### src/rtl/param_stack_pkg.sv
// Shared types and sizing helpers for the parametrised LIFO.
// Operation codes are encoded as {push,pop} so a plain cast decodes them.
package stack_pkg;

    typedef enum logic [1:0] {
        OP_NOP     = 2'b00,
        OP_PUSH    = 2'b10,
        OP_POP     = 2'b01,
        OP_REPLACE = 2'b11
    } stack_op_t;

    // Width needed to hold an occupancy of 0..depth inclusive.
    function automatic int count_width(input int depth);
        return $clog2(depth + 1);
    endfunction

    function automatic int addr_width(input int depth);
        return (depth <= 2) ? 1 : $clog2(depth);
    endfunction

endpackage

### src/rtl/param_stack_mem.sv
// Stack storage: DEPTH x WIDTH register file, one synchronous write port
// and one asynchronous read port. Contents are intentionally not reset.
module stack_mem #(
    parameter int WIDTH = 2,
    parameter int DEPTH = 256,
    parameter int AW    = 8
) (
    input  logic             clk,
    input  logic             i_we,
    input  logic [AW-1:0]    i_waddr,
    input  logic [WIDTH-1:0] i_wdata,
    input  logic [AW-1:0]    i_raddr,
    output logic [WIDTH-1:0] o_rdata
);

    logic [WIDTH-1:0] r_mem [DEPTH];

    always_ff @(posedge clk) begin
        if (i_we) begin
            r_mem[i_waddr] <= i_wdata;
        end
    end

    assign o_rdata = r_mem[i_raddr];

endmodule

### src/rtl/param_stack.sv
// Parametrised LIFO with registered top-of-stack peek, pop data strobe,
// same-cycle replace, occupancy count and sticky overflow/underflow flags.
module param_stack
    import stack_pkg::*;
#(
    parameter int WIDTH = 2,
    parameter int DEPTH = 256,
    parameter int CW    = count_width(DEPTH)
) (
    input  logic             clk,
    input  logic             rst,
    input  logic             push,
    input  logic             pop,
    input  logic [WIDTH-1:0] din,
    input  logic             clr_err,
    output logic [WIDTH-1:0] top,
    output logic [WIDTH-1:0] dout,
    output logic             dout_valid,
    output logic [CW-1:0]    count,
    output logic             empty,
    output logic             full,
    output logic             overflow,
    output logic             underflow
);

    localparam int AW = addr_width(DEPTH);

    logic [CW-1:0]    r_count;
    logic [WIDTH-1:0] r_top;
    logic [WIDTH-1:0] r_dout;
    logic             r_dout_valid;
    logic             r_overflow;
    logic             r_underflow;

    stack_op_t        w_op;
    logic             w_empty;
    logic             w_full;
    logic             w_do_push;
    logic             w_do_pop;
    logic             w_do_repl;
    logic             w_do_first;
    logic             w_ovf_set;
    logic             w_unf_set;
    logic             w_wr_en;
    logic [AW-1:0]    w_wr_addr;
    logic [AW-1:0]    w_rd_addr;
    logic [WIDTH-1:0] w_rd_data;

    always_comb begin
        w_op       = stack_op_t'({push, pop});
        w_empty    = (r_count == '0);
        w_full     = (r_count == CW'(DEPTH));
        w_do_push  = (w_op == OP_PUSH) && !w_full;
        w_do_pop   = (w_op == OP_POP) && !w_empty;
        w_do_repl  = (w_op == OP_REPLACE) && !w_empty;
        // Replace on an empty stack degenerates to a plain push.
        w_do_first = (w_op == OP_REPLACE) && w_empty;
        w_ovf_set  = (w_op == OP_PUSH) && w_full;
        w_unf_set  = ((w_op == OP_POP) || (w_op == OP_REPLACE)) && w_empty;
        w_wr_en    = (w_do_push || w_do_repl || w_do_first) && !rst;
        w_wr_addr  = w_do_repl ? AW'(r_count - CW'(1)) : AW'(r_count);
        // Entry just below the current top, used to refill top after a pop.
        w_rd_addr  = AW'(r_count - CW'(2));
    end

    stack_mem #(
        .WIDTH (WIDTH),
        .DEPTH (DEPTH),
        .AW    (AW)
    ) u_mem (
        .clk     (clk),
        .i_we    (w_wr_en),
        .i_waddr (w_wr_addr),
        .i_wdata (din),
        .i_raddr (w_rd_addr),
        .o_rdata (w_rd_data)
    );

    always_ff @(posedge clk) begin
        if (rst) begin
            r_count      <= '0;
            r_top        <= '0;
            r_dout       <= '0;
            r_dout_valid <= 1'b0;
            r_overflow   <= 1'b0;
            r_underflow  <= 1'b0;
        end else begin
            r_dout_valid <= w_do_pop || w_do_repl;
            if (w_do_pop || w_do_repl) begin
                r_dout <= r_top;
            end

            if (w_do_push || w_do_first) begin
                r_count <= r_count + CW'(1);
                r_top   <= din;
            end else if (w_do_repl) begin
                r_top   <= din;
            end else if (w_do_pop) begin
                r_count <= r_count - CW'(1);
                r_top   <= (r_count >= CW'(2)) ? w_rd_data : '0;
            end

            // An error in the same cycle as clr_err wins over the clear.
            if (w_ovf_set) begin
                r_overflow <= 1'b1;
            end else if (clr_err) begin
                r_overflow <= 1'b0;
            end

            if (w_unf_set) begin
                r_underflow <= 1'b1;
            end else if (clr_err) begin
                r_underflow <= 1'b0;
            end
        end
    end

    assign top        = r_top;
    assign dout       = r_dout;
    assign dout_valid = r_dout_valid;
    assign count      = r_count;
    assign empty      = w_empty;
    assign full       = w_full;
    assign overflow   = r_overflow;
    assign underflow  = r_underflow;

endmodule

### config.mk
export PLATFORM = ihp-sg13g2
export DESIGN_NAME = param_stack
export DESIGN_NICKNAME = d
export VERILOG_FILES = /design/src/rtl/param_stack_pkg.sv /design/src/rtl/param_stack_mem.sv /design/src/rtl/param_stack.sv
export SDC_FILE = /design/constraint.sdc
export NUM_CORES = 1
export LEC_CHECK = 0
export BUFFER_PORTS_ARGS = -buffer_cell sg13g2_buf_4
export CORE_MARGIN = 22
export CORE_UTILIZATION = 40
export DETAILED_ROUTE_END_ITERATION = 6
export SLEW_MARGIN = 0
export SYNTH_ARGS = -nofsm -noshare
export SYNTH_HDL_FRONTEND = slang
export SYNTH_HIERARCHICAL = 1
export SYNTH_SLANG_ARGS = --single-unit
### constraint.sdc
create_clock -name clk -period 2.4 [get_ports clk]
set_input_delay 0.6 -clock clk [delete_from_list [all_inputs] [get_ports clk]]
set_output_delay 0.6 -clock clk [all_outputs]
set_load 0.05 [all_outputs]
### Word level (Yosys, flattened, before mapping)

Memories as Yosys holds them, arrays and structs flattened.
Index checks and enable logic that the tools add are counted.

* logic and storage cells: 50
* memories kept: 1
* bits in writable memories: 512
* output and inout bits: 18
* flip-flop bits (word level): 16
* input bits: 7

Memories
* u_mem.r_mem: words 256, bits a word 2, rd ports 1, clocked after Yosys merged registers in 0, write ports 1, RTL line param_stack_mem.sv:16 `logic [WIDTH-1:0] r_mem [DEPTH];`

* $lt $le $gt $ge: 1
* multiplexer cells: 13
* add/sub/neg operators: 3
* reductions and logical operators: 21
* equality and inequality tests: 5

Operators by type and width (count)
* $mux W9: 3
* $add A9 B1 Y9 const B: 1
* $eq A9 B9 Y1 const B: 1
* $ge A9 B2 Y1 const B: 1
* $logic_not A9 Y1: 1
* $sub A9 B1 Y9 const B: 1
* $mux W2: 4
* $mux W8: 1
* $sub A8 B2 Y8 const B: 1
* $logic_and A1 B1 Y1: 7
* $reduce_bool A2 Y1: 3
* $logic_or A1 B1 Y1: 5
* $mux W1: 5
* $eq A2 B2 Y1 const B: 2
* $logic_not A1 Y1: 3
* $reduce_bool A3 Y1: 1
* $eq A2 B1 Y1 const B: 1
* $ne A2 B1 Y1 const B: 1
* $reduce_and A2 Y1: 1

### Longest topological paths before layout

Gate-level depths: netlist of run 1.

* word-level depth: 8
* depth in mapped cells: 15
* gate-level depth less buffers: 12

### Modules after synthesis

The synthesis of run 1 kept the hierarchy.

By module, submodules not included
* stack_mem: cells an instance 1864, sequential area each 25082.3 µm², instances 1, area an instance 46010.7 µm²
* param_stack: cells an instance 170, sequential area each 783.8 µm², instances 1, area an instance 2298.7 µm²

### Worst setup path before layout of run 1

OpenSTA, ideal clock, no wires.

* path kind: input to register
* from: input port pop
* to: memory u_mem.r_mem[143][0]
* buffers on the path: 4
* cell stages on the path: 12
* slack: 0.186 ns
* arrival: 2.092 ns
* required time: 2.278 ns
* library setup time: 0.122 ns
* cell sequence: buf_1 > nand2_1 > nand2b_2 > nor3_1 > xor2_1 > and3_1 > buf_1 > nand3_1 > buf_2 > buf_2 > nor2_1 > mux2_1

* elaborated cells between the ends (all ways): 11
* those cells by class: 2 x eq/ne; 3 x mux; 6 x reduce/logical

RTL lines
* start, declared: RTL line param_stack.sv:13 `input logic pop,`
* $eq A2 B2 Y1: RTL line param_stack.sv:55 `w_do_repl = (w_op == OP_REPLACE) && !w_empty;`
* $logic_and A1 B1 Y1: RTL line param_stack.sv:55
* $mux W8: RTL line param_stack.sv:61 `w_wr_addr = w_do_repl ? AW'(r_count - CW'(1)) : AW'(r_count);`
* named net w_wr_addr[2]: RTL line param_stack.sv:45 `logic [AW-1:0] w_wr_addr;`
* end, declared: RTL line param_stack_mem.sv:16

The timed path passes the listed nets, and every way through them passes these cells.

### Final worst setup path of run 1

* from: register r_count[2], in the netlist count[2]
* to: register r_top[0], in the netlist top[0]

* longest elaborated chain between the ends: 6
* elaborated cells between the ends (all ways): 17
* those cells by class: 1 x add/sub; 1 x order compare; 1 x eq/ne; 4 x mux; 9 x reduce/logical; 1 x memory

Ends and longest elaborated chain
* start, declared: RTL line param_stack.sv:28 `logic [CW-1:0] r_count;`
* start signal, assigned: RTL line param_stack.sv:94 `r_count <= r_count + CW'(1);`
* start signal, assigned: RTL line param_stack.sv:99 `r_count <= r_count - CW'(1);`
* $sub A8 B2 Y8: RTL line param_stack.sv:63 `w_rd_addr = AW'(r_count - CW'(2));`
* named net w_rd_addr[2]: RTL line param_stack.sv:46 `logic [AW-1:0] w_rd_addr;`
* $mem_v2 Z256 W2
* named net w_rd_data[0]: RTL line param_stack.sv:47 `logic [WIDTH-1:0] w_rd_data;`
* $mux W2: RTL line param_stack.sv:100 `r_top <= (r_count >= CW'(2)) ? w_rd_data : '0;`
* $mux W2: RTL line param_stack.sv:98 `end else if (w_do_pop) begin`
* $mux W2: RTL line param_stack.sv:96 `end else if (w_do_repl) begin`
* $mux W2: RTL line param_stack.sv:93 `if (w_do_push || w_do_first) begin`
* end signal, assigned: RTL line param_stack.sv:95 `r_top <= din;`
* end signal, assigned: RTL line param_stack.sv:97 `r_top <= din;`
* end signal, assigned: RTL line param_stack.sv:100
* end, declared: RTL line param_stack.sv:29 `logic [WIDTH-1:0] r_top;`

The timed path passes the listed nets, and every way through them passes these cells. The select of a mux whose other input is x is not followed.
A chain may end at the register's enable or synchronous reset.

==> impl_results.md, run 1 <==
- Root Buffer: buf_16
- Clock latency at the later pin of the worst-skew pair: 0.34 ns
- RSZ-0062 raised after global routing: yes
- WL/cell: 35.1 um
- Top cells by area, synth: dfrbpq_1 (54%), mux2_1 (20%), mux4_1 (10%), nor2_1 (3.7%), nand2_1 (1.5%)
- Crit path max fanout: 5
- Finished Core Util: 0.488
- Max Cap Viol: 0
- # rows: 91
- Pre-CTS setup slack: -0.0928 ns
- Status: finished with violations
- Cell Area, Synth: 48300 um2
- Chip Height: 392 um
- Warnings from Yosys: 4
- Largest area contributor in the netlist: dfrbpq_1
- Kind of end point of the critical path: flop
- Clock Sinks: 528
- Nets@finish: 2807
- Inst Count DP: 2702
- Commonest cells in the netlist: mux2_1 (537), dfrbpq_1 (528), nor2_1 (243), mux4_1 (131), nand2_1 (99)
- Fraction of layout cells with a size suffix above 1: 0.111
- Sequential area share after synthesis: 0.535
- Largest net degree at the start of global routing: 17
- Die X: 392 um
- CTS H-tree lvls: 4
- Core area: 119000 um2
- Vias: 17300
- Final Wtd Congestion: 0.464
- Cell Int Power: 0.0193 W
- Max Fclk: 432 MHz
- Initial antenna violation count: 0
- Synth-to-Final Area Change: 20.6%
- Post-route clock period utilization: 0.964
- Post-synth top area share: 0.535
- Ant diodes: 0
- Fin crit period: 2.31 ns
- Pwr/cell area: 400 nW/um2
- Final Hold Fails: 0
- Comb pwr share: 0.098
- DP Wirelength: 74900 um
- CP Class: reg -> reg
- Yosys cell types: 38
- R2R depth: 14
- DRT Pass-1 Iters: 5
- Clock Skew: 0.0105 ns
- Net Sw Power: 0.00392 W
- Port Buffers: 24
- Worst endpoint required time: 2.61 ns
- Residual DRC count: 0
- Initial cell density of the core: 0.405
- Max-fanout violation count: 1
- Clock share of power: 0.371
- Num CTS Buffers: 83
- Failing checks: fanout limit
- Vias in the first global route: 18700
- Tap cells: 0
- Gr ovfl total: 0
- Synth Instances: 2034
- CP Data Arrival Time: 2.52 ns
- CTS tree: done
- Clock transition at the registers of the reported paths: 0.03 ns
- Reg power frac: 0.532
- Slew Limit Headroom: 0.835
- Clock Tree Buf Depth: 3
- P_leak: 4210 nW
- Mean Syn Cell Area: 23.8 um2
- Area of the multi-input gates: 20200 um2
- Worst min-delay path class: reg -> reg
- Final Worst Setup Slack: 0.0853 ns
- Die footprint: 153000 um2
- Count leader, synth: mux2_1
- Sw frac: 0.169
- Vias/cell: 6.14
- Fill cells: 6437
- Maximum vdd drop: 8240 uV
- Actual slew at the worst max-slew pin: 0.414 ns
- First-pass GRT wire length: 147000 um
- Placed Area: 53500 um2
- Setup-failing EPs final: 0
- Seq. cell area: 25900 um2
- ANT nets after route: 0
- Post-synth top flop: dfrbpq_1
- Slew Limit Fails: 0
- Final Instance Area: 58300 um2
- Post-CTS Hold Buffers: 0
- Global Route Usage Sum: 0.0836
- Total power: 0.0233 W
- Startpoint Class: flop
- Final non-filler cell total: 2812
- Initial DRC count: 840
- Total wire length: 98600 um
- Number of synthesized register bits: 528
- Hold Path Cell Cnt: 2
- IO Count: 25
per-layer routing:
| metal | part of all wire | track usage | vias to the layer above | wire (um) |
|---|---|---|---|---|
| Metal4 | 0.031 | 0.00367 | 14 | 3040 |
| Metal3 | 0.45 | 0.137 | 370 | 44100 |
| Metal5 | 0.0020 | 0.000509 | - | 196 |
| Metal2 | 0.52 | 0.200 | 8014 | 51300 |
| Metal1 | - | - | 8858 | - |
worst paths after layout:
check,start,to,slack [ns]
worst max register to register,count[2],top[0],0.09
worst max-delay path,count[2],top[0],0.09
worst min register to register,dout[0],dout[0],0.30
worst min-delay path,dout[0],dout[0],0.30
registers in the layout, summed over array words and instances, names as in the netlist:
| register | flops |
|---|---|
| dout_valid | 1 |
| top | 2 |
| u_mem/r_mem | 512 |
| count | 9 |
| overflow | 1 |
| underflow | 1 |
| dout | 2 |
cells by family (layout without fill, tap and decap cells):
| group | Yosys count | in the layout | synth area share |
|---|---|---|---|
| multiplexers | 668 | 668 | 0.305 |
| other | 2 | 528 | 0.000300 |
| XOR/XNOR | 11 | 11 | 0.00331 |
| flip-flops | 528 | 528 | 0.535 |
| buffers and inverters | 220 | 472 | 0.0493 |
| AND/OR/NAND/NOR | 516 | 516 | 0.0876 |
| AO/OA/AOI/OAI | 89 | 89 | 0.0191 |
metrics by stage:
step | hold slack, ns | setup TNS (ns)
3_5_place_dp | 0.303 | -4.03
4_1_cts | 0.311 | 0
5_1_grt | 0.322 | -0.122
6_report | 0.304 | 0
3_3_place_gp | 0.290 | -3.68
2_1_floorplan | 0.299 | 0
final cells by class:
class	instances	share of cell area
sequential	528	0.444
inverter	19	0.00206
multi-input combinational	1284	0.346
tie	528	0.0658
timing repair buffer	356	0.0662
clock buffer	97	0.0755
cell usage in the layout, fill, tap and decap left out, drive strengths merged, types with 16 or more instances in the layout:
cell type	count
a21oi	24
tiehi	528
nor2b	18
nand3	30
dfrbpq	528
a22oi	20
nand4	16
o21ai	29
mux4	131
mux2	537
nand2	100
nand2b	30
inv	19
nor3	24
nor2	246
buf	453
and2	18
timing repair:
action / CTS / global route
setup endpoints to repair: 0 / 485
setup buffers: 0 / 13
resized for setup: 0 / 48
power groups by stage:
stage | Sequential, W | Combinational (W) | Clock (W)
final | 0.0124 | 0.00227 | 0.00862
after global routing | 0.0124 | 0.00240 | 0.00902
after CTS | 0.0124 | 0.00220 | 0.00869
after detailed placement | 0.0125 | 0.00220 | 0
after global placement | 0.0125 | 0.00219 | 0
after floorplan | 0.0124 | 0.00166 | 0
critical path, cell delays in order, from the launching register on:
cell and delay [ns]:
dfrbpq_1 0.20, buf_2 0.11, xnor2_1 0.18, buf_8 0.15, buf_4 0.13, buf_4 0.15, mux4_1 0.29, o21ai_1 0.06
mux2_1 0.11, nand4_1 0.26, a221oi_1 0.21, o21ai_1 0.09, buf_2 0.10, nand3_1 0.05, a221oi_1 0.09
Note: power is estimated with default switching activity, not from simulation.
==> inputs of run 2 (changes only) <==
--- a/config.mk
+++ b/config.mk
@@ -9,6 +9,7 @@
 export CORE_MARGIN = 22
 export CORE_UTILIZATION = 40
 export DETAILED_ROUTE_END_ITERATION = 6
+export PLACE_DENSITY_LB_ADDON = 0.1
 export SLEW_MARGIN = 0
 export SYNTH_ARGS = -nofsm -noshare
 export SYNTH_HDL_FRONTEND = slang
==> run 2 against run 1 <==
  * The flow still finishes with violations (fanout limit)
  * Fmax is 5.5% higher
  * Flip-flop and latch count stayed put
  * Die area stayed put
  * Non-clock buffer count decreased by 1
  * Largest power group unchanged
  * Register-to-register slack gained 0.12 ns
  * Combinational power is essentially flat
  * Largest cell class unchanged
  * Critical endpoint unchanged
  * Sequential power is essentially flat
==> impl_results.md, run 2 (same netlist as run 1, synthesis figures left out) <==
- Kind of end point of the critical path: flop
- Ant diodes: 0 (unchanged)
- Die footprint: 153000 um2 (unchanged)
- Fill cells: 6543 (+1.6%)
- CP max-delay cell: mux4_1
- Post-route clock period utilization: 0.914 (-0.0500)
- Worst min-delay path class: reg -> reg
- Total power: 0.0233 W (+0.28%)
- CP top delay family: buffers and inverters
- Initial DRC count: 796 (-5.2%)
- DRT Metal2 WL: 53500 um (+4.2%)
- Largest net degree at the start of global routing: 17 (unchanged)
- CTS H-tree lvls: 4 (unchanged)
- WL/cell: 36.3 um (+3.5%)
- Most flop-heavy register: u_mem/r_mem
- Clock Tree Buf Depth: 3 (unchanged)
- First-pass GRT wire length: 149000 um (+1.8%)
- CP peak stage delay: 0.33 ns (+0.04 ns)
- Crit path max fanout: 6 (+1)
- DR WL Metal3: 47000 um (+6.6%)
- Top Usage Layer GRT: Metal2
- DR WL Metal4: 1560 um (-49%)
- Gr ovfl total: 0 (unchanged)
- Slew Limit Fails: 0 (unchanged)
- Die X: 392 um (unchanged)
- CTS tree: done
- Startpoint Class: flop
- Global Route Usage Sum: 0.0868 (+0.00318)
- Vias: 16900 (-2.3%)
- Fin crit period: 2.19 ns (-0.120 ns)
- # rows: 91 (unchanged)
- Max Fclk: 456 MHz (+5.5%)
- Final Worst Setup Slack: 0.205 ns (+0.120 ns)
- CP Data Arrival Time: 2.41 ns (-0.11 ns)
- Most frequent cells in the layout: mux2_1 (536), tiehi (528), dfrbpq_1 (527)
- Actual slew at the worst max-slew pin: 0.304 ns (-0.110 ns)
- CP Class: reg -> reg
- Minimum hold slack: 0.298 ns (-0.00576 ns)
- Vias/cell: 6.00 (-2.2%)
- DRT Pass-1 Iters: 5 (unchanged)
- Final Wtd Congestion: 0.463 (-0.26%)
- Placed Area: 53800 um2 (+0.58%)
- P_leak: 4190 nW (-0.46%)
- Initial antenna violation count: 0 (unchanged)
- Port Buffers: 24 (unchanged)
- Tap cells: 0 (unchanged)
- Max-fanout violation count: 1 (unchanged)
- RSZ-0062 raised after global routing: yes
- Clock transition at the registers of the reported paths: 0.03 ns (about the same)
- Max reg flops: 512 (unchanged)
- DP Wirelength: 78100 um (+4.3%)
- HP Start: dout[0]
- Residual DRC count: 0 (unchanged)
- Slew Limit Headroom: 0.879 (+0.0439)
- Clock Skew: 0.0196 ns (+0.00914 ns)
- Fraction of layout cells with a size suffix above 1: 0.104 (-0.00708)
- Critical path's most frequent cell: buf_8
- Total wire length: 102000 um (+3.4%)
- Pre-CTS setup slack: -0.0435 ns (+0.0493 ns)
- Pwr/cell area: 400 nW/um2 (+0.23%)
- Core area: 119000 um2 (unchanged)
- Reg2reg start: count[2]
- ANT nets after route: 0 (unchanged)
- Status: finished with violations
- Maximum vdd drop: 6920 uV (-16%)
- Count of buffer and inverter cells on the critical path: 4 (-1)
- GR Layer Usage Metal4: 0.000767 (-0.00290)
- Most common cell after layout, fill and taps aside: mux2_1
- Clock latency at the later pin of the worst-skew pair: 0.35 ns (about the same)
- Setup-failing EPs final: 0 (unchanged)
- Root Buffer: buf_16
- Final Hold Fails: 0 (unchanged)
- Metal2 usage: 0.206 (+0.00638)
- IO Count: 25 (unchanged)
- Area of the multi-input gates: 20100 um2 (-0.33%)
- Seq. cell area: 25900 um2 (unchanged)
- Vias in the first global route: 18500 (-1.0%)
- Final Instance Area: 58300 um2 (about the same)
- Post-CTS Hold Buffers: 0 (unchanged)
- Failing checks: fanout limit
- Nets@finish: 2806 (-0.036%)
- Max Cap Viol: 0 (unchanged)
- Initial cell density of the core: 0.405 (unchanged)
- Chip Height: 392 um (unchanged)
- Clock Sinks: 528 (unchanged)
- Cell Chain, Critical Path: xnor2_1, buf_8, buf_8, buf_1, mux4_1, a22oi_1, nand4_1, and4_1, a21oi_1, o21ai_1, buf_2, nand3_1, a221oi_1
- Grt Metal3 use: 0.146 (+0.00912)
- Worst endpoint required time: 2.61 ns (about the same)
- Synth-to-Final Area Change: 20.6% (about the same)
- Num CTS Buffers: 83 (unchanged)
- Crit path from: count[2]
[run 2: cell types whose count changed in the layout (fill, tap and decap cells not counted), moves of 2 or more]
cell and change:
nor2_2 -16, inv_1 +2, buf_2 -11, inv_2 -2, nand2b_1 +2, nor2_1 +16, buf_16 +2, buf_4 +9
nand2b_2 -2
[run 2: where the power goes]
| group | internal, W | switching (W) | total (W) |
|---|---|---|---|
| Combinational | 0.00121 | 0.00108 | 0.00229 |
| Sequential | 0.0123 | 0.0000885 | 0.0124 |
| Clock | 0.00586 | 0.00282 | 0.00869 |
| Total | 0.0193 | 0.00399 | 0.0233 |
[run 2: metrics by stage]
step           utilization  setup TNS [ns]  std cells
5_1_grt              0.488         -0.0138       2811
2_1_floorplan            -               0       2560
3_5_place_dp         0.451          -0.425       2712
6_report             0.488               0       2811
3_3_place_gp         0.451          -0.104       2712
4_1_cts              0.487               0       2809
[run 2: area by class of cell]
| type | instances | area share |
|---|---|---|
| Multi-Input combinational cell | 1284 | 0.345 |
| Clock buffer | 97 | 0.0755 |
| Tie cell | 528 | 0.0657 |
| Inverter | 19 | 0.00199 |
| Sequential cell | 528 | 0.444 |
| Timing Repair Buffer | 355 | 0.0679 |
[run 2: worst reg2reg max path, stage delays in order (launching register included)]
cell and delay, ns:
dfrbpq_1 0.24, xnor2_1 0.14, buf_8 0.13, buf_8 0.10
buf_1 0.16, mux4_1 0.33, a22oi_1 0.15, nand4_1 0.23
and4_1 0.17, a21oi_1 0.08, o21ai_1 0.09, buf_2 0.11
nand3_1 0.04, a221oi_1 0.09
[run 2: what timing repair did]
item                       CTS  global route
gates resized for setup      0            20
setup buffers                0             2
setup endpoints to repair    0           355
[run 2: path summary, 6_finish.rpt]
check	to	slack, ns	depth (start not counted)
worst min register to register	dout[0]	0.30	2
worst min-delay path	dout[0]	0.30	2
worst max register to register	top[0]	0.21	13
worst max-delay path	top[0]	0.21	13
[run 2: layer usage]
layer,part of all wire,vias up
Metal1,-,8846
Metal5,0.00024,-
Metal4,0.015,6
Metal2,0.52,7809
Metal3,0.46,204
